$ cat config.mk
export PLATFORM = ihp-sg13g2
export DESIGN_NAME = wb_port_arbiter
export DESIGN_NICKNAME = d
export VERILOG_FILES = /design/src/rtl/wb_port_arbiter.sv
export SDC_FILE = /design/constraint.sdc
export NUM_CORES = 1
export LEC_CHECK = 0
export ABC_AREA = 1
export BUFFER_PORTS_ARGS = -buffer_cell sg13g2_buf_2
export CORE_MARGIN = 24
export CORE_UTILIZATION = 45
export DETAILED_ROUTE_END_ITERATION = 12
export PLACE_DENSITY = 0.65
export SETUP_SLACK_MARGIN = 0.2
export SLEW_MARGIN = 5
export SYNTH_ARGS = -nofsm -noshare
export SYNTH_HDL_FRONTEND = slang
export SYNTH_SLANG_ARGS = --single-unit
$ cat constraint.sdc
create_clock -name clk -period 2.1 [get_ports clk]
set_clock_uncertainty 0.15 [all_clocks]
set_input_delay 0.42 -clock clk [delete_from_list [all_inputs] [get_ports clk]]
set_output_delay 0.42 -clock clk [all_outputs]
set_load 0.03 [all_outputs]
$ cat src/rtl/wb_port_arbiter.sv
// wb_port_arbiter
//
// Shares the single register-file write port between the in-order pipeline
// writeback and a long-latency unit (mul/div). Long-latency results wait in a
// small FIFO. The write port is registered.
//
// Configuration macro: WB_ARB_STARVE_EN
//   defined   - a starvation counter forces the FIFO head onto the port after
//               STARVE_LIMIT consecutive pipeline wins. The pipeline is stalled
//               for that cycle.
//   undefined - strict pipeline priority. The FIFO drains only in cycles with
//               no valid pipeline request. pipe_stall_o is tied to 0.
//
// Ports
//   clk, rst_n          clock (rising edge), asynchronous active-low reset
//   pipe_regwrite_i     pipeline writeback request
//   pipe_rd_add_i       pipeline destination register
//   pipe_data_i         pipeline writeback data
//   pipe_stall_o        combinational; pipeline must hold its writeback
//   lu_valid_i          long-latency result valid
//   lu_ready_o          FIFO not full (derived from registered count)
//   lu_rd_add_i         long-latency destination register
//   lu_data_i           long-latency result data
//   rf_we_o             registered write enable
//   rf_rd_add_o         registered write address
//   rf_data_o           registered write data
//   pend_busy_o         FIFO non-empty (derived from registered count)
module wb_port_arbiter #(
  parameter int unsigned DATA_WIDTH   = 32,
  parameter int unsigned FIFO_DEPTH   = 2,
  parameter int unsigned STARVE_LIMIT = 4
) (
  input  logic                  clk,
  input  logic                  rst_n,
  input  logic                  pipe_regwrite_i,
  input  logic [4:0]            pipe_rd_add_i,
  input  logic [DATA_WIDTH-1:0] pipe_data_i,
  output logic                  pipe_stall_o,
  input  logic                  lu_valid_i,
  output logic                  lu_ready_o,
  input  logic [4:0]            lu_rd_add_i,
  input  logic [DATA_WIDTH-1:0] lu_data_i,
  output logic                  rf_we_o,
  output logic [4:0]            rf_rd_add_o,
  output logic [DATA_WIDTH-1:0] rf_data_o,
  output logic                  pend_busy_o
);

  localparam int unsigned PtrW = (FIFO_DEPTH > 1) ? $clog2(FIFO_DEPTH) : 1;
  localparam int unsigned CntW = PtrW + 1;
  localparam logic [CntW-1:0] CntFull = CntW'(FIFO_DEPTH);

  // Elaboration-time parameter sanity check.
  if ((STARVE_LIMIT < 1) || (STARVE_LIMIT > 15) || (FIFO_DEPTH < 2) ||
      ((FIFO_DEPTH & (FIFO_DEPTH - 1)) != 0)) begin : g_bad_params
    $error("wb_port_arbiter: illegal FIFO_DEPTH or STARVE_LIMIT");
  end

  logic [4:0]            mem_rd_q   [FIFO_DEPTH];
  logic [DATA_WIDTH-1:0] mem_data_q [FIFO_DEPTH];
  logic [PtrW-1:0]       wr_ptr_q, wr_ptr_d, rd_ptr_q, rd_ptr_d;
  logic [CntW-1:0]       cnt_q, cnt_d;

  logic                  rf_we_d;
  logic [4:0]            rf_rd_add_d;
  logic [DATA_WIDTH-1:0] rf_data_d;

  logic empty, full, push, pipe_req, fifo_grant, pipe_grant;

  assign empty       = (cnt_q == '0);
  assign full        = (cnt_q == CntFull);
  assign lu_ready_o  = !full;
  assign pend_busy_o = !empty;
  // Results for x0 are acknowledged but never stored.
  assign push        = lu_valid_i && !full && (lu_rd_add_i != 5'd0);
  // A write to x0 is no request, leaving the port free for the FIFO.
  assign pipe_req    = pipe_regwrite_i && (pipe_rd_add_i != 5'd0);

`ifdef WB_ARB_STARVE_EN
  localparam logic [3:0] StarveMax = 4'(STARVE_LIMIT);

  logic [3:0] starve_q, starve_d;
  logic       force_fifo;

  // Only registered state feeds force_fifo, so lu_* cannot reach pipe_stall_o.
  assign force_fifo   = !empty && (starve_q == StarveMax);
  assign fifo_grant   = !empty && (force_fifo || !pipe_req);
  assign pipe_grant   = pipe_req && !force_fifo;
  assign pipe_stall_o = force_fifo && pipe_req;

  always_comb begin
    starve_d = starve_q;
    if (empty || fifo_grant) begin
      starve_d = 4'd0;
    end else if (pipe_grant && (starve_q != StarveMax)) begin
      starve_d = starve_q + 4'd1;
    end
  end

  always_ff @(posedge clk or negedge rst_n) begin
    if (!rst_n) begin
      starve_q <= 4'd0;
    end else begin
      starve_q <= starve_d;
    end
  end
`else
  assign fifo_grant   = !empty && !pipe_req;
  assign pipe_grant   = pipe_req;
  assign pipe_stall_o = 1'b0;
`endif

  always_comb begin
    wr_ptr_d = push ? wr_ptr_q + PtrW'(1) : wr_ptr_q;
    rd_ptr_d = fifo_grant ? rd_ptr_q + PtrW'(1) : rd_ptr_q;
    cnt_d    = cnt_q;
    unique case ({push, fifo_grant})
      2'b10:   cnt_d = cnt_q + CntW'(1);
      2'b01:   cnt_d = cnt_q - CntW'(1);
      default: cnt_d = cnt_q;
    endcase
  end

  always_comb begin
    rf_we_d     = 1'b0;
    rf_rd_add_d = rf_rd_add_o;
    rf_data_d   = rf_data_o;
    if (pipe_grant) begin
      rf_we_d     = 1'b1;
      rf_rd_add_d = pipe_rd_add_i;
      rf_data_d   = pipe_data_i;
    end else if (fifo_grant) begin
      rf_we_d     = 1'b1;
      rf_rd_add_d = mem_rd_q[rd_ptr_q];
      rf_data_d   = mem_data_q[rd_ptr_q];
    end
  end

  always_ff @(posedge clk or negedge rst_n) begin
    if (!rst_n) begin
      wr_ptr_q    <= '0;
      rd_ptr_q    <= '0;
      cnt_q       <= '0;
      rf_we_o     <= 1'b0;
      rf_rd_add_o <= 5'd0;
      rf_data_o   <= '0;
    end else begin
      wr_ptr_q    <= wr_ptr_d;
      rd_ptr_q    <= rd_ptr_d;
      cnt_q       <= cnt_d;
      rf_we_o     <= rf_we_d;
      rf_rd_add_o <= rf_rd_add_d;
      rf_data_o   <= rf_data_d;
    end
  end

  // Storage needs no reset; the count alone decides validity.
  always_ff @(posedge clk) begin
    if (push) begin
      mem_rd_q[wr_ptr_q]   <= lu_rd_add_i;
      mem_data_q[wr_ptr_q] <= lu_data_i;
    end
  end

endmodule

$ cat ihp-sg13g2_excerpts/config.mk
# Some lines of ihp-sg13g2/config.mk
# A value set with ?= is a default, which the design's own settings replace.
export DONT_USE_CELLS += \
sg13g2_lgcp_1 \
sg13g2_sighold \
sg13g2_slgcp_1 \
sg13g2_dfrbp_2
export IO_PLACER_V ?= Metal2
export IO_PLACER_H ?= Metal3
export CORE_MARGIN ?= 17.5
export PLACE_DENSITY ?= 0.65
export MIN_ROUTING_LAYER    ?= Metal2
export MAX_ROUTING_LAYER    ?= Metal5
$ cat ihp-sg13g2_excerpts/tech.lef
# Some lines of ihp-sg13g2/lef/sg13g2_tech.lef
LAYER Metal1
  TYPE ROUTING ;
  DIRECTION HORIZONTAL ;
  PITCH 0.42 ;
  WIDTH 0.16 ;
END Metal1
LAYER Metal2
  TYPE ROUTING ;
  DIRECTION VERTICAL ;
  PITCH 0.48 ;
  WIDTH 0.20 ;
END Metal2
LAYER Metal3
  TYPE ROUTING ;
  DIRECTION HORIZONTAL ;
  PITCH 0.42 ;
  WIDTH 0.20 ;
END Metal3
LAYER Metal4
  TYPE ROUTING ;
  DIRECTION VERTICAL ;
  PITCH 0.48 ;
  WIDTH 0.20 ;
END Metal4
LAYER Metal5
  TYPE ROUTING ;
  DIRECTION HORIZONTAL ;
  PITCH 0.42 ;
  WIDTH 0.20 ;
END Metal5
# Some lines of ihp-sg13g2/lef/sg13g2_stdcell.lef
SITE CoreSite
  CLASS CORE ;
  SIZE 0.48 BY 3.78 ;
END CoreSite
$ cat ihp-sg13g2_excerpts/setRC.tcl
# Some lines of ihp-sg13g2/setRC.tcl
# kohm/um and pF/um, for estimates until the routed wires are extracted.
set_layer_rc -layer Metal2 -resistance 2.53519E-03 -capacitance 1.69121E-04
set_layer_rc -layer Metal3 -resistance 1.54329E-03 -capacitance 1.82832E-04
set_layer_rc -layer Metal4 -resistance 6.31424E-04 -capacitance 1.66454E-04
set_layer_rc -layer Metal5 -resistance 6.84051E-04 -capacitance 8.57431E-05
set_wire_rc -signal -resistance 2.07259E-03 -capacitance 1.73072E-04
set_wire_rc -clock -resistance 2.48603E-03 -capacitance 1.44812E-04
$ cat ihp-sg13g2_excerpts/cells.lib
/* Excerpt of the cell library that the flow read, with its values unchanged. Cells: for some kinds
   of gate, the type with the most total area after synthesis of the first run. Some cells of the
   worst setup path after layout of the first run are included. Some of that path's arcs have their
   delay table, with only the index points near the path's slews and loads. The other tables are
   samples, cut to their first index points. Other cells, attributes and tables are omitted. */
/* ihp-sg13g2/lib/sg13g2_stdcell_typ_1p20V_25C.lib */
library (sg13g2_stdcell_typ_1p20V_25C) {
  delay_model : table_lookup;
  capacitive_load_unit (1,pf);
  leakage_power_unit : "1pW";
  time_unit : "1ns";
  voltage_unit : "1V";
  input_threshold_pct_fall : 50;
  input_threshold_pct_rise : 50;
  nom_temperature : 25;
  nom_voltage : 1.2;
  output_threshold_pct_fall : 50;
  output_threshold_pct_rise : 50;
  slew_lower_threshold_pct_fall : 20;
  slew_lower_threshold_pct_rise : 20;
  slew_upper_threshold_pct_fall : 80;
  slew_upper_threshold_pct_rise : 80;
  operating_conditions (sg13g2_stdcell_typ_1p20V_25C) {
    process : 1;
    temperature : 25;
    voltage : 1.2;
  }
  power_lut_template (POWER_7x7ds1) {
    variable_1 : input_transition_time;
    variable_2 : total_output_net_capacitance;
  }
  lu_table_template (TIMING_DELAY_7x7ds1) {
    variable_1 : input_net_transition;
    variable_2 : total_output_net_capacitance;
  }
  power_lut_template (passive_POWER_7x1ds1) {
    variable_1 : input_transition_time;
  }
  cell (sg13g2_a21oi_1) {
    area : 9.072;
    cell_leakage_power : 114.477;
    pin (Y) {
      direction : "output";
      function : "!((A1*A2)+B1)";
    }
    pin (A1) {
      direction : "input";
      capacitance : 0.00301392;
    }
    pin (A2) {
      direction : "input";
      capacitance : 0.00304949;
    }
    pin (B1) {
      direction : "input";
      capacitance : 0.00287829;
    }
  }
  cell (sg13g2_buf_2) {
    area : 9.072;
    pin (X) {
      direction : "output";
      function : "A";
      timing () {
        related_pin : "A";
        timing_sense : positive_unate;
        timing_type : combinational;
        cell_fall (TIMING_DELAY_7x7ds1) {
          index_1 ("0.0186, 0.0966");
          index_2 ("0.001, 0.0468");
          values ( \
            "0.0610477, 0.122568", \
            "0.0973287, 0.160149" \
          );
        }
      }
    }
    pin (A) {
      direction : "input";
      capacitance : 0.00261926;
    }
  }
  cell (sg13g2_buf_8) {
    area : 23.5872;
    cell_leakage_power : 692.69;
    pin (X) {
      direction : "output";
      function : "A";
    }
    pin (A) {
      direction : "input";
      capacitance : 0.00856578;
    }
  }
  cell (sg13g2_dfrbpq_1) {
    area : 48.9888;
    cell_leakage_power : 510.516;
    pin (Q) {
      direction : "output";
      function : "IQ";
      timing () {
        related_pin : "CLK";
        timing_sense : non_unate;
        timing_type : rising_edge;
        cell_fall (TIMING_DELAY_7x7ds1) {
          index_1 ("0.0186, 0.0966");
          index_2 ("0.001, 0.0234");
          values ( \
            "0.154285, 0.209118", \
            "0.191894, 0.246853" \
          );
        }
      }
    }
    pin (CLK) {
      direction : "input";
      capacitance : 0.00276968;
      internal_power () {
        rise_power (passive_POWER_7x1ds1) {
          index_1 ("0.0186, 0.0966, 0.174");
          values ( \
            "0.0110468, 0.0106605, 0.0106869" \
          );
        }
      }
    }
    pin (D) {
      direction : "input";
      capacitance : 0.00141962;
    }
    pin (RESET_B) {
      direction : "input";
      capacitance : 0.00508666;
    }
    ff (IQ,IQN) {
      clear : "RESET_B'";
      clocked_on : "CLK";
      next_state : "D";
    }
  }
  cell (sg13g2_inv_1) {
    area : 5.4432;
    pin (Y) {
      direction : "output";
      function : "!(A)";
      timing () {
        related_pin : "A";
        timing_sense : negative_unate;
        timing_type : combinational;
        cell_fall (TIMING_DELAY_7x7ds1) {
          index_1 ("0.0186, 0.0966, 0.174, 0.3294");
          index_2 ("0.001, 0.0234");
          values ( \
            "0.0198838, 0.0721482", \
            "0.0396842, 0.11785", \
            "0.0504068, 0.151895", \
            "0.0639681, 0.20284" \
          );
        }
      }
    }
    pin (A) {
      direction : "input";
      capacitance : 0.00286745;
    }
  }
  cell (sg13g2_nand2_1) {
    area : 7.2576;
    cell_leakage_power : 81.2456;
    pin (Y) {
      direction : "output";
      function : "!(A*B)";
      internal_power () {
        related_pin : "B";
        rise_power (POWER_7x7ds1) {
          index_1 ("0.0186, 0.0966");
          index_2 ("0.001, 0.0234");
          values ( \
            "0.00191815, 0.00206323", \
            "0.00176814, 0.00192937" \
          );
        }
      }
    }
    pin (A) {
      direction : "input";
      capacitance : 0.00288593;
    }
    pin (B) {
      direction : "input";
      capacitance : 0.00297812;
    }
  }
  cell (sg13g2_nor2_1) {
    area : 7.2576;
    pin (Y) {
      direction : "output";
      function : "!(A+B)";
      timing () {
        related_pin : "A";
        timing_sense : negative_unate;
        timing_type : combinational;
        cell_rise (TIMING_DELAY_7x7ds1) {
          index_1 ("0.0186, 0.0966");
          index_2 ("0.001, 0.0234");
          values ( \
            "0.0419479, 0.172917", \
            "0.0656106, 0.20404" \
          );
        }
      }
    }
    pin (A) {
      direction : "input";
      capacitance : 0.00304068;
    }
    pin (B) {
      direction : "input";
      capacitance : 0.00291906;
    }
  }
  cell (sg13g2_o21ai_1) {
    area : 9.072;
    cell_leakage_power : 126.64;
    pin (Y) {
      direction : "output";
      function : "!((A1+A2)*B1)";
    }
    pin (A1) {
      direction : "input";
      capacitance : 0.00337155;
    }
    pin (A2) {
      direction : "input";
      capacitance : 0.0033406;
    }
    pin (B1) {
      direction : "input";
      capacitance : 0.00320963;
    }
  }
}
[Word-level counts from Yosys, hierarchy flattened]
Memories as Yosys holds them, arrays and structs flattened.
Index checks and enable logic that the tools add are counted.
Word-level totals
  logic and storage cells: 36
  memories: 2
  output and inout port bits: 41
  input port bits: 78
  memory bits (writable): 74
  register bits after elaboration: 42
Memories
  mem_data_q: words 2, bits a word 32, rd ports 1, clocked after memory_dff 0, wr ports 1, RTL line 60  | logic [DATA_WIDTH-1:0] mem_data_q [FIFO_DEPTH];
  mem_rd_q: words 2, bits a word 5, rd ports 1, clocked after memory_dff 0, wr ports 1, RTL line 59  | logic [4:0] mem_rd_q [FIFO_DEPTH];
Operators by class
  eq/ne operators: 3
  add/sub/neg operators: 4
  reduce and logical (&&, ||, !) cells: 12
  mux-type cells: 9
Operator list (number)
  $mux 32: 2
  $mux 5: 2
  $reduce_bool 5->1: 2
  $eq 2x2->1 const B: 2
  $logic_and 1x1->1: 4
  $mux 1: 4
  $pmux 2 s2: 1
  $reduce_bool 2->1: 2
  $logic_not 1->1: 3
  $add 1x1->1 const B: 2
  $add 2x1->2 const B: 1
  $eq 2x1->1 const B: 1
  $logic_not 2->1: 1
  $sub 2x1->2 const B: 1

[Longest topological paths before layout]
Gate-level depths: netlist of the first run.
  depth in word-level cells: 6
  mapped depth: 10

[Worst setup path before layout of the first run]
Ideal clock, no wire load.
  path type: input to register
  start point: input pipe_rd_add_i[0]
  end point: register rf_data_o[0]
  stages on the path: 9
  setup time: 119 ps
  path slack: 844 ps
  arrival: 987 ps
  path through: nor3_2 -> nand2_1 -> nand2_2 -> inv_4 -> nor2_2 -> buf_8 -> buf_8 -> nand2_1 -> nand3_1
On the way
  cells in the longest elaborated chain, start to end: 5
  elaborated cells on any way between the ends: 6
  classes of those cells: 1 x mux; 5 x reduce/logical
RTL lines
  from (decl): RTL line 36  | input logic [4:0] pipe_rd_add_i,
  $reduce_bool 5->1 (*): RTL line 77  | assign pipe_req = pipe_regwrite_i && (pipe_rd_add_i != 5'd0);
  $logic_and 1x1->1 (*): RTL line 77
  $logic_not 1->1: RTL line 108  | assign fifo_grant = !empty && !pipe_req;
  $logic_and 1x1->1: RTL line 108
  $reduce_bool 2->1 (no source line)
  to (signal assigned): RTL line 153  | rf_data_o <= rf_data_d;
  to (decl): RTL line 45  | output logic [DATA_WIDTH-1:0] rf_data_o,
Mark *: on every way between the ends. The rest lies on a longest branch, timed or not.
A chain may end at the register's enable or synchronous reset.

[Worst setup path after layout of the first run]
  start point: register cnt_q[0]
  end point: output pend_busy_o
On the way
  cells in the longest elaborated chain, start to end: 2
RTL lines
  from (decl): RTL line 62  | logic [CntW-1:0] cnt_q, cnt_d;
  from (signal assigned): RTL line 150  | cnt_q <= cnt_d;
  $logic_not 2->1: RTL line 70  | assign empty = (cnt_q == '0);
  $logic_not 1->1: RTL line 73  | assign pend_busy_o = !empty;
  to (decl): RTL line 46  | output logic pend_busy_o
Every way passes these cells.

[The excerpt's cells in the synthesized netlist of the first run]
Cells by type
  dfrbpq_1: number 116, total area 5682.7 µm²
  nand2_1: number 150, total area 1088.6 µm²
  o21ai_1: number 91, total area 825.6 µm²
  buf_8: number 21, total area 495.3 µm²
  a21oi_1: number 27, total area 244.9 µm²
  inv_1: number 41, total area 223.2 µm²
  buf_2: number 6, total area 54.4 µm²
  nor2_1: number 7, total area 50.8 µm²
  other types (15): number 135, total area 1248.3 µm²
  total: number 594, total area 9913.9 µm²

[Slew, load and delay along the final worst setup path of the first run]
Extracted parasitics: loads include the wires, and delays are computed at the effective capacitance, not at the whole load.
Start of the path
  path type: register to output
  clock arrival at the launching flip-flop: 0.3588 ns
Arc by arc
  dfrbpq_1: arc CLK to Q, edges rise to fall, input wire delay 0.0000 ns, input transition 0.0231 ns, load 0.0200 pF, arc delay 0.2029 ns
  nor2_1: arc A to Y, edges fall to rise, input wire delay 0.0000 ns, input transition 0.0690 ns, load 0.0096 pF, arc delay 0.1094 ns
  inv_1: arc A to Y, edges rise to fall, input wire delay 0.0001 ns, input transition 0.1009 ns, load 0.0211 pF, arc delay 0.1113 ns
  buf_2: arc A to X, edges fall to fall, input wire delay 0.0003 ns, input transition 0.0903 ns, load 0.0379 pF, arc delay 0.1440 ns
At the end point
  arrival: 0.9280 ns
  required time: 1.5300 ns
  path slack: 0.6020 ns

==> out/summary.md, run 1 <==
Derived from the worst setup path, the maximum achievable clock frequency is 668 MHz. The end point of the critical path was pend_busy_o. The aggregate routed wire length was 19.8 mm. The first-pass GRT wire length was 30.8 mm; the detailed-route via count was 4412. The number of cells on the critical path came out at 3. Dividing the detail-routed wire length by the instance count gives 22.8 um. At the worst endpoint, the arrival time is 0.93 ns.

In the final layout, flip-flops and latches occupy 5680 sq um. The tools report the remaining antenna violation count after routing as 0. The clock-pin transition on the worst setup and hold timing paths is 0.02 ns, and the worst reg-to-reg path cell count is 9. Together, buffers and inverters on the worst path number 2. The clock network fraction of design power was 31.2%; the number of diodes was 0. The checks that failed: fanout limit.

The slowest stage of the critical path is the dfrbpq_1 cell. The run gives 594 as the gate count of the mapped netlist. The max-slew violation total from the final report is 0, and the die area is 38600 sq um. STA classifies the critical path endpoint as a primary output. The worst hold slack across all endpoints came out at 0.0940 ns. Among cell families on the critical path, the largest total delay comes from buffers and inverters. The congestion estimate from routability-driven global placement came to 0.543. Max-cap violations in this run came to 0. For this run, the detailed router's first-pass iteration total came to 4.

The number of DRC markers after the initial detailed-route iteration was 160; the total of cells resized after clock tree synthesis was 0. The die width was 196 um; the total congestion overflow after global routing was 0. Metal2 is the most crowded layer.

Power spread over the standard cell area amounts to 780 nW/um^2. The fraction of layout cells with a size suffix above 1 came out at 21.1%. Global routing used 0% of the available Metal4 tracks. The final worst-path cycle share was 71.3%; the global-route total usage across every layer was 6.96%. The remaining design rule violation count was 0; the share of synthesized area occupied by flip-flops and latches was 57.3%. The quantity of hold-fixing buffers added after cts is 0. Total clock buffers created by CTS: 49. TritonCTS built the clock tree. In the final design database the tool counted 938 nets. At the later pin of the worst-skew pair, clock insertion delay measures 0.36 ns.

The setup path with the least slack is of type flip-flop to primary output. For this configuration, the core starts out at a cell density of 46.5%. In the global route stage, Metal3 resource usage came out at 11.7%. The area growth from synthesis to layout is 30.5%. The tools report the capture instance of the worst register-to-register path as mem_data_q[1][15]. The worst min-delay path category was input pin to flip-flop.

The run gives 4779 as the number of global-route vias before repair. Combinational logic burns 22.4% of the power. The H-tree was split into 5 levels.

Data on the critical path is required at its endpoint by 1.53 ns. No sink is reached through more buffers than the 3 on the longest clock path. The tools report the total net switching power as 0.00251 W. The worst setup path is launched from a flip-flop. The run gives 9910 sq um as the netlist area before placement. Walking the worst path, the cells encountered are nor2_1 -> inv_1 -> buf_2. The tools report the max-fanout violation count as 1.

Internal portion of total power: 0.00759 W. The worst pin sits at a relative slew slack of 87.1%. The floorplan step defined a core boundary enclosing 21300 sq um.

The critical path starts at cnt_q[0]. The flow ran to the end, but the final reports show violations. Clock tree synthesis selected as its root buffer the cell buf_8. Setup violations remaining at the end of the flow were counted as 0. The launch point of the worst reg-to-reg path was cnt_q[0]. The maximum fanout along the worst path was 4. Counting the fill cells in the layout gives 1155. The number of setup buffers added after CTS is 0.

Number of vias per cell after detailed routing: 5.07. For this run, the slowest stage of the critical path takes 0.20 ns. Worst-margin pin slew: 0.322 ns.

The static leakage came out at 609 nW. Net switching is 24.9% of the power. The clock period minus final worst setup slack came out at 1.50 ns.

Setup repair after global routing left no endpoint under its margin. The y dimension of the die was 196 um; the half-perimeter wire length after placement was 15.4 mm. For this run, global-route usage on Metal2 was measured as 16.6%. For this floorplan the total number of well-tap instances is 0. The share of total power dissipated in sequential elements is 46.4%. The synthesized design contains 116 register bits.

Input and output buffers added on the ports amount to 117. Number of ports placed on the die boundary: 119. Adding up every negative setup slack in the final design gives 0 ns. The setup check on the worst reg-to-reg path leaves a slack of 0.68 ns. Counting distinct cell types in the post-synthesis netlist gives 23. Cells fill 60.7% of the core in the end. The run gives 0 as the final hold violation count.

The number of antenna violations at the first check in global routing was 0; the post-synthesis average cell area was 16.7 sq um. The area used by multi-input combinational logic was 3340 sq um. The number of rows in the core area is 38, and the number of clock sinks is 116.

The logs give 11.2 mV for the maximum vdd ir drop and 17 for the pin count of the biggest net entering global routing. For the total of warnings raised by yosys, the log shows 1.
worst min-delay path by stage:
stage / from / to / cells after the start
floorplan: mem_data_q[1][12] / mem_data_q[1][12] / 2
global placement: mem_data_q[0][16] / mem_data_q[0][16] / 2
detailed placement: mem_data_q[0][10] / mem_data_q[0][10] / 2
CTS: pipe_data_i[27] / rf_data_o[27] / 3
global route: pipe_data_i[26] / rf_data_o[26] / 3
finish: pipe_data_i[27] / rf_data_o[27] / 3
worst register-to-register path, stage delays in order (launching register included):
cell and delay (ns):
dfrbpq_1 0.22, inv_2 0.05, nand2_2 0.05, and2_1 0.12
nand2_2 0.11, inv_4 0.05, nand2_2 0.12, buf_2 0.16
buf_1 0.15, o21ai_1 0.11
cell usage in the layout, fill, tap and decap left out, types with 3 or more instances in the layout:
| cell type | synthesis | routed |
|---|---|---|
| nand2b_1 | 47 | 47 |
| buf_1 | 9 | 55 |
| dfrbpq_1 | 116 | 116 |
| tiehi | 1 | 74 |
| buf_2 | 6 | 120 |
| inv_4 | 3 | 3 |
| nand2_1 | 150 | 150 |
| inv_1 | 41 | 53 |
| o21ai_1 | 91 | 91 |
| nand2_2 | 5 | 5 |
| nor2b_1 | 23 | 23 |
| buf_8 | 21 | 34 |
| a21oi_1 | 27 | 27 |
| nor2_1 | 7 | 7 |
| buf_16 | 0 | 16 |
| nand3_1 | 37 | 37 |
| xnor2_1 | 3 | 3 |
layout make-up:
class,count,area share [%]
clock inverters,12,0.505
multi-input cells,395,25.8
tie cells,75,4.21
repair buffers,178,11.9
clock buffers,49,11.6
inverters,45,2.03
flip-flops and latches,116,43.9
per-stage QoR:
step	setup slack, ns	cell area, sq um	instances	power, W
final	0.602	12900	870	0.0101
after global placement	0.329	11400	809	0.00691
after CTS	0.600	12900	870	0.0102
after floorplan	0.844	10400	667	0.00643
after detailed placement	0.300	11400	809	0.00698
after global routing	0.525	12900	870	0.0106
state kept, by name, summed over array words and instances (netlist names):
name and flops:
mem_rd_q 10, rf_rd_add_o 5, wr_ptr_q 1, rf_data_o 32, rf_we_o 1, mem_data_q 64, rd_ptr_q 1, cnt_q 2
cell families after synthesis:
family | share of synthesized area, %
other cells | 0.146
simple gates | 22.4
buf+inv | 8.86
xor+xnor | 0.439
compound gates | 10.8
flops | 57.3
power by group through the flow:
stage	clock, W	combinational [W]	sequential [W]
after CTS	0.00318	0.00229	0.00469
final	0.00315	0.00227	0.00468
after global routing	0.00330	0.00253	0.00476
after detailed placement	0	0.00228	0.00471
after floorplan	0	0.00154	0.00489
after global placement	0	0.00222	0.00468
cells in the mapped netlist:
cell      number  area [sq um]
nor2_1         7          50.8
tiehi          1          7.26
inv_1         41           223
o21ai_1       91           826
nor3_1         1          9.07
nor3_2         1          16.3
a21oi_1       27           245
nor2_2         1          10.9
inv_2          1          7.26
nand2_1      150          1090
nor2b_1       23           209
and2_1         1          9.07
nand2_2        5          54.4
nand2b_2       1          14.5
buf_2          6          54.4
tielo          1          7.26
nand2b_1      47           426
buf_1          9          65.3
dfrbpq_1     116          5680
inv_4          3          32.7
nand3_1       37           336
buf_8         21           495
xnor2_1        3          43.5
per-layer routing:
layer,part of all wire (%),routed length [um],vias to the layer above
Metal5,0,0,-
Metal2,54,10700,1914
Metal4,0.48,95,0
Metal1,-,-,2465
Metal3,46,9020,33
Note: power is estimated with default switching activity, not from simulation.
==> run 2, diff against run 1 <==
--- a/config.mk
+++ b/config.mk
@@ -10,7 +10,7 @@
 export CORE_MARGIN = 24
 export CORE_UTILIZATION = 45
 export DETAILED_ROUTE_END_ITERATION = 12
-export PLACE_DENSITY = 0.65
+export PLACE_DENSITY = 0.67
 export SETUP_SLACK_MARGIN = 0.2
 export SLEW_MARGIN = 5
 export SYNTH_ARGS = -nofsm -noshare
==> constraint.sdc (replaced) <==
create_clock -name clk -period 1.2 [get_ports clk]
set_clock_uncertainty 0.15 [all_clocks]
set_input_delay 0.24 -clock clk [delete_from_list [all_inputs] [get_ports clk]]
set_output_delay 0.24 -clock clk [all_outputs]
set_load 0.03 [all_outputs]
==> out/summary.md, run 2 (same netlist as run 1, synthesis figures left out) <==
The run gives -0.12 ns (-0.80 ns) as the minimum setup slack among reg-to-reg paths. The detailed-routed wire length on Metal4 is 992 um (+940%), and the relative contribution of combinational cells to total power is 34.6% (+12 points). The area used by multi-input combinational logic is 3580 sq um (+7.3%), and the total congestion overflow after global routing is 0 (unchanged). Kind of critical path: flip-flop to flip-flop. TritonCTS built the clock tree.

In this run the critical register-to-register path is launched from cnt_q[0]. The per-cell routed wire length came out at 25.0 um (+9.8%). The clock insertion delay at the later pin of the skew report is 0.37 ns (about the same), and the top achievable clock speed is 755 MHz.

The sequential share of power was 39.5% (-6.9 points). The run gives 90.7% (+3.5 points) as the headroom to the max-slew limit. The clock network fraction of design power is 25.9% (-5.3 points). The run gives 0 (unchanged) as the max-slew violation total from the final report. The tools report the area of the core as 21300 sq um (unchanged). The tools report the source of the worst hold timing path as mem_data_q[0][25]. The remaining antenna violation count after routing was 0 (unchanged). The detailed-route via count was 5473 (+24%); the cell area after layout was 17300 sq um (+33%).

The number of well-tap cells placed is 0 (unchanged). The number of stages on the worst hold path works out to 2 (-1). Worst reg-to-reg path cell count: 12 (+3).

The worst-case setup margin in the final layout was -0.124 ns (-0.726 ns). The count of endpoints failing setup in the final report was 107 (+107); the area of placed instances was 12200 sq um (+6.9%). The total area of sequential cells came out at 5760 sq um (+1.3%).

The worst-margin pin slew was 0.234 ns (-0.0884 ns). The final reports fail on fanout limit, setup timing. The logs give 297 (+86%) for the number of DRC markers after the initial detailed-route iteration and 49 (unchanged) for the total clock buffers created by CTS. The number of diodes was 0 (unchanged).

The area overhead of the layout relative to synthesis came out at 74.0%. The number of vias per cell after detailed routing came out at 5.17 (+1.9%). The clock-pin transition on the worst setup and hold timing paths was 0.03 ns (about the same). The max-fanout violation count is 1 (unchanged).

The worst path uses 110% of the clock period. The initial core utilization came out at 46.5% (unchanged). In the layout the commonest cells are 113 x buf_8, 103 x buf_2, 91 x o21ai_1, 89 x buf_1, 87 x nand2_1.

The logs give 839 (+3.7%) for the cell count after placement and 8.93% (+2.0 points) for the global-route total usage across every layer. The switching portion of total power is 25.7% (+0.81 points), and the first-pass iteration count of the detailed router is 5 (+1). The die width was 196 um (unchanged). For the number of clock sinks, the log shows 116 (unchanged). The clock root buffer is buf_8. The wire length the detailed router placed on Metal2 came out at 15.6 mm (+45%).

Most common library cell in the layout ignoring fill and taps: buf_8. The utilization after layout is 81.0% (+20 points), and the worst hold slack across all endpoints is 0.133 ns (+0.0394 ns). The largest registers in the layout are mem_data_q (64), rf_data_o (32), mem_rd_q (10).

The number of rows in the core area was 38 (unchanged); the remaining design rule violation count was 0 (unchanged). The worst register-to-register path ends at rf_data_o[30]. The run gives 697 (-40%) as the number of fill cells in the layout. Setup repair after global routing could not meet its margin everywhere. The run gives 0 (unchanged) as the final hold violation count. Weighted congestion reported at the end of routability-driven placement: 0.545 (+0.37%).

The logs give 1127 (+20%) for the number of nets in the layout and 477 nW (-22%) for the static leakage. Half-perimeter wire length after placement: 16.0 mm (+3.8%). The maximum fanout along the worst path was 5 (+1). The H-tree depth reported by CTS is 5 (unchanged), and the maximum vdd ir drop is 32.8 mV (+190%). The worst min-delay path category was flip-flop to flip-flop.

The highest metal layer with signal wires is Metal4. First-pass GRT wire length: 39.5 mm (+28%). The flow ran to the end, but the final reports show violations. The number of global-route vias before repair was 5660 (+18%); the y dimension of the die was 196 um (unchanged). The logs give 1059 (+22%) for the number of cells in the finished layout apart from fillers and 1.42 ns (+0.49 ns) for the worst path arrival time.

The worst setup path is captured at a flip-flop. The fraction of layout cells with a size suffix above 1 was 35.1% (+14 points). The clock period minus final worst setup slack is 1.32 ns.

For hold timing, the worst endpoint is mem_data_q[0][25]. The logs give 3 (unchanged) for the number of buffers between clock root and the deepest sink and 0.00555 W (+120%) for the total net switching power. Power density over cell area: 1250 nW/um^2 (+60%). The required time of the critical path is 1.30 ns (-0.23 ns), and the number of ports placed on the die boundary is 119 (unchanged). The number of antenna violations at the first check in global routing is 0 (unchanged), and the pin count of the biggest net entering global routing is 17 (unchanged). The count of buffers from port buffering is 117 (unchanged).

The detailed-routed wire length on Metal3 is 9.92 mm (+10%), and the number of flip-flops under the largest register name is 64 (unchanged). The kind of launch point of the worst setup path is a flip-flop. For the die area, the log shows 38600 sq um (unchanged). Counting flops per register, the top entry is mem_data_q.

For the internal portion of total power, the log shows 0.0161 W (+110%). Aggregate routed wire length: 26.5 mm (+34%). The reported max-cap violation count is 0 (unchanged).
-- run 2: metrics by stage --
step	setup WS [ns]	TNS, ns	total power, W
4_1_cts	-0.0711	-0.281	0.0207
3_3_place_gp	-0.0904	-6.16	0.0128
2_1_floorplan	0.0861	0	0.0114
3_5_place_dp	-0.144	-9.53	0.0130
5_1_grt	-0.202	-13.91	0.0225
6_report	-0.124	-4.66	0.0216
-- run 2: critical path, cell delays in order, from the launching register on --
cell,delay [ns]
dfrbpq_2,0.21
buf_8,0.09
nor2_2,0.07
buf_8,0.09
inv_8,0.03
buf_8,0.07
buf_8,0.07
nor2_2,0.08
buf_2,0.10
buf_8,0.08
buf_1,0.08
nand2_2,0.04
nand3_1,0.04
-- run 2: what timing repair did --
action	CTS	global route
pin swaps	8	14
setup buffers	59	24
endpoints found under the hold margin	112	0
hold buffers	76	0
gates resized for setup	190	44
setup endpoints to repair	155	164
-- run 2: final cells by class --
type,instances,share of cell area (%)
flip-flops and latches,116,33.4
repair buffers,367,31.9
multi-input cells,395,20.8
clock buffers,49,8.72
tie cells,75,3.15
inverters,45,1.71
clock inverters,12,0.379
-- run 2: how the worst max path moves through the flow --
stage	depth (start not counted)	from	slack (ns)	to
6_report	12	cnt_q[0]	-0.12	rf_data_o[30]
5_1_grt	5	cnt_q[0]	-0.20	pend_busy_o
4_1_cts	4	cnt_q[0]	-0.07	pend_busy_o
3_5_place_dp	10	lu_rd_add_i[2]	-0.14	mem_data_q[0][5]
3_3_place_gp	10	lu_rd_add_i[2]	-0.09	mem_data_q[0][10]
2_1_floorplan	9	cnt_q[0]	0.09	mem_data_q[1][10]
-- run 2: power by group through the flow --
stage | combinational, W | sequential (W) | clock [W]
finish | 0.00747 | 0.00852 | 0.00560
global route | 0.00799 | 0.00864 | 0.00585
CTS | 0.00671 | 0.00844 | 0.00555
detailed placement | 0.00466 | 0.00829 | 0
global placement | 0.00454 | 0.00825 | 0
floorplan | 0.00282 | 0.00861 | 0
-- run 2: per-layer routing --
metal,global-route usage (%),up-vias
Metal1,-,2842
Metal2,24.0,2481
Metal3,12.7,150
Metal4,0.319,0
Metal5,0,-
==> run 3, diff against run 2 <==
--- a/config.mk
+++ b/config.mk
@@ -8,9 +8,9 @@
 export ABC_AREA = 1
 export BUFFER_PORTS_ARGS = -buffer_cell sg13g2_buf_2
 export CORE_MARGIN = 24
-export CORE_UTILIZATION = 45
+export CORE_UTILIZATION = 50
 export DETAILED_ROUTE_END_ITERATION = 12
-export PLACE_DENSITY = 0.67
+export PLACE_DENSITY = 0.74
 export SETUP_SLACK_MARGIN = 0.2
 export SLEW_MARGIN = 5
 export SYNTH_ARGS = -nofsm -noshare
==> out/summary.md, run 3 (same netlist as run 1, synthesis figures left out) <==
The top achievable clock speed is 739 MHz (-2.2%). In this design, the critical path's most frequently occurring cell is nand2_2. The power density over cell area works out to 1310 nW/um^2 (+4.6%). Number of antenna violations at the first check in global routing: 0 (unchanged).

The tools report the kind of launch point of the worst setup path as a flip-flop. Number of flip-flops under the largest register name: 64 (unchanged). Setup repair after global routing could not meet its margin everywhere.

The tree is rooted in a buf_8. The tools report the sort of element at the end of the critical path as a flip-flop. The number of diodes is 0 (unchanged).

The tools report the max-slew violation total from the final report as 0 (unchanged). Maximum vdd ir drop: 19.3 mV (-41%). Counting flops per register, the top entry is mem_data_q. The worst-case setup margin in the final layout came out at -0.154 ns (-0.0301 ns). The worst hold path belongs to the class input pin to flip-flop. In the layout the commonest cells are 112 x buf_8, 91 x o21ai_1, 91 x buf_2, 90 x nand2_1, 82 x buf_1. Clock-pin transition on the worst setup and hold timing paths: 0.03 ns (about the same). The signal on the critical path passes through inv_4 -> nand2_2 -> and2_2 -> nand2_2 -> inv_4 -> nand2_2 -> buf_8 -> buf_1 -> o21ai_1. The remaining design rule violation count was 0 (unchanged). The final worst-path cycle share came out at 113% (+2.5 points). The master of the slowest instance on the critical path is dfrbpq_2.

The tools report the number of nets in the layout as 1106 (-1.9%). The first-pass GRT wire length was 47.0 mm (+19%). The tools report the worst hold slack across all endpoints as 0.0246 ns (-0.109 ns). The count of endpoints failing setup in the final report came out at 105 (-1.9%). The worst reg-to-reg path cell count works out to 9 (-3).

The weighted congestion reported at the end of routability-driven placement was 0.548 (+0.64%); the area overhead of the layout relative to synthesis was 71.3%. The tools report the clock insertion delay at the later pin of the skew report as 0.37 ns (about the same). The library cell used most frequently in the layout, excluding fill and tap cells, is buf_8.

The static leakage is 375 nW (-21%), and the number of stages on the worst hold path is 4 (+2). The run finished, with violations left. The total power of the final layout came out at 0.0222 W (+3.0%). For the reported max-cap violation count, the log shows 0 (unchanged). The worst path arrival time came out at 1.41 ns (about the same). The kind of critical path is flip-flop to flip-flop. The count of buffers from port buffering is 117 (unchanged), and the pin count of the biggest net entering global routing is 17 (unchanged). The die area was 35600 sq um (-7.6%); the per-cell routed wire length was 34.9 um (+40%).

The number of clock sinks came out at 116 (unchanged). The die width is 189 um (-3.9%). The fraction of layout cells with a size suffix above 1 works out to 34.5% (-0.64 points). The headroom to the max-slew limit came out at 87.1% (-3.5 points).

The remaining antenna violation count after routing was 0 (unchanged); the number of global-route vias before repair was 6106 (+7.9%). For the first-pass iteration count of the detailed router, the log shows 5 (unchanged). TritonCTS built the clock tree.

The logs give 6490 (+19%) for the detailed-route via count and 666 (+120%) for the number of DRC markers after the initial detailed-route iteration. Worst-margin pin slew: 0.323 ns (+0.0890 ns). For the initial core utilization, the log shows 51.8% (+5.3 points). The total congestion overflow after global routing was 0 (unchanged); the y dimension of the die was 189 um (-3.9%).

For the number of buffers between clock root and the deepest sink, the log shows 3 (unchanged). The total clock buffers created by CTS came out at 49 (unchanged). The tools report the required time of the critical path as 1.26 ns (-0.04 ns). The tools report the area of the core as 19100 sq um (-10%). The max-fanout violation count came out at 1 (unchanged). For the final hold violation count, the log shows 0 (unchanged).

The number of rows in the core area is 36 (-5.3%). The tools report the half-perimeter wire length after placement as 16.2 mm (+1.0%). Largest stage delay on the critical path: 0.21 ns (about the same). The aggregate routed wire length came out at 36.2 mm (+37%). The largest registers in the layout are mem_data_q (64), rf_data_o (32), mem_rd_q (10). The final reports fail on fanout limit, setup timing. The run gives 5 (unchanged) as the H-tree depth reported by CTS. The global-route total usage across every layer was 11.7% (+2.7 points).

The number of ports placed on the die boundary was 119 (unchanged); the maximum fanout along the worst path was 7 (+2). The number of well-tap cells placed is 0 (unchanged). The number of vias per cell after detailed routing is 6.25 (+21%). The clock period minus final worst setup slack was 1.35 ns (+0.0301 ns).
-- run 3: worst paths after layout --
check | end | slack, ns | from
max | mem_data_q[1][1] | -0.15 | cnt_q[0]
min | rf_rd_add_o[2] | 0.02 | pipe_rd_add_i[2]
max reg2reg | mem_data_q[1][1] | -0.15 | cnt_q[0]
min reg2reg | mem_data_q[1][23] | 0.14 | mem_data_q[1][23]
max in group asynchronous | rf_rd_add_o[2] | 0.43 | rst_n
min in group asynchronous | rf_data_o[3] | 0.07 | rst_n
-- run 3: timing repair --
| action | 4_1_cts | 5_1_grt |
|---|---|---|
| hold buffers | 70 | 2 |
| pin swaps | 10 | 13 |
| gates resized for setup | 187 | 25 |
| setup buffers | 53 | 22 |
| endpoints found under the hold margin | 108 | 3 |
| endpoints found under the setup margin | 154 | 154 |
-- run 3: per-stage QoR --
step / instances / worst slack (ns) / util (%) / instance area, sq um / TNS (ns)
CTS: 1014 / -0.0260 / 86.8 / 16600 / -0.0416
global placement: 829 / -0.0908 / 63.7 / 12200 / -5.10
global route: 1038 / -0.238 / 88.7 / 17000 / -9.69
finish: 1038 / -0.154 / 88.7 / 17000 / -4.81
floorplan: 667 / 0.0861 / - / 10600 / 0
detailed placement: 830 / -0.260 / 63.7 / 12200 / -7.71
-- run 3: metal layers --
metal | share of wire [%] | track usage [%] | wire (um) | vias to the layer above
Metal2 | 51 | 32.5 | 18700 | 3141
Metal5 | 0.033 | 0 | 12 | -
Metal1 | - | - | - | 2804
Metal3 | 35 | 15.1 | 12800 | 539
Metal4 | 13 | 1.18 | 4740 | 6
-- run 3: report_power, final --
| group | total, W | internal, W | switching (W) |
|---|---|---|---|
| Clock | 0.00577 | 0.00398 | 0.00179 |
| Combinational | 0.00780 | 0.00417 | 0.00363 |
| Sequential | 0.00866 | 0.00774 | 0.000921 |
| Total | 0.0222 | 0.0159 | 0.00635 |
-- run 3: area by class of cell --
class | instances | area [sq um]
clock buffers | 49 | 1500
multi-input cells | 395 | 3570
clock inverters | 12 | 65.3
inverters | 45 | 274
fillers | 448 | 2160
repair buffers | 346 | 5270
tie cells | 75 | 544
flip-flops and latches | 116 | 5760
-- run 3: worst max-delay path: cells and delay by family, from the launching register on --
kind / cells / cell delay, ns
DFF: 1 / 0.21
and+or+nand+nor: 4 / 0.35
buffers and inverters: 4 / 0.32
AOI/OAI and AO/OA: 1 / 0.16
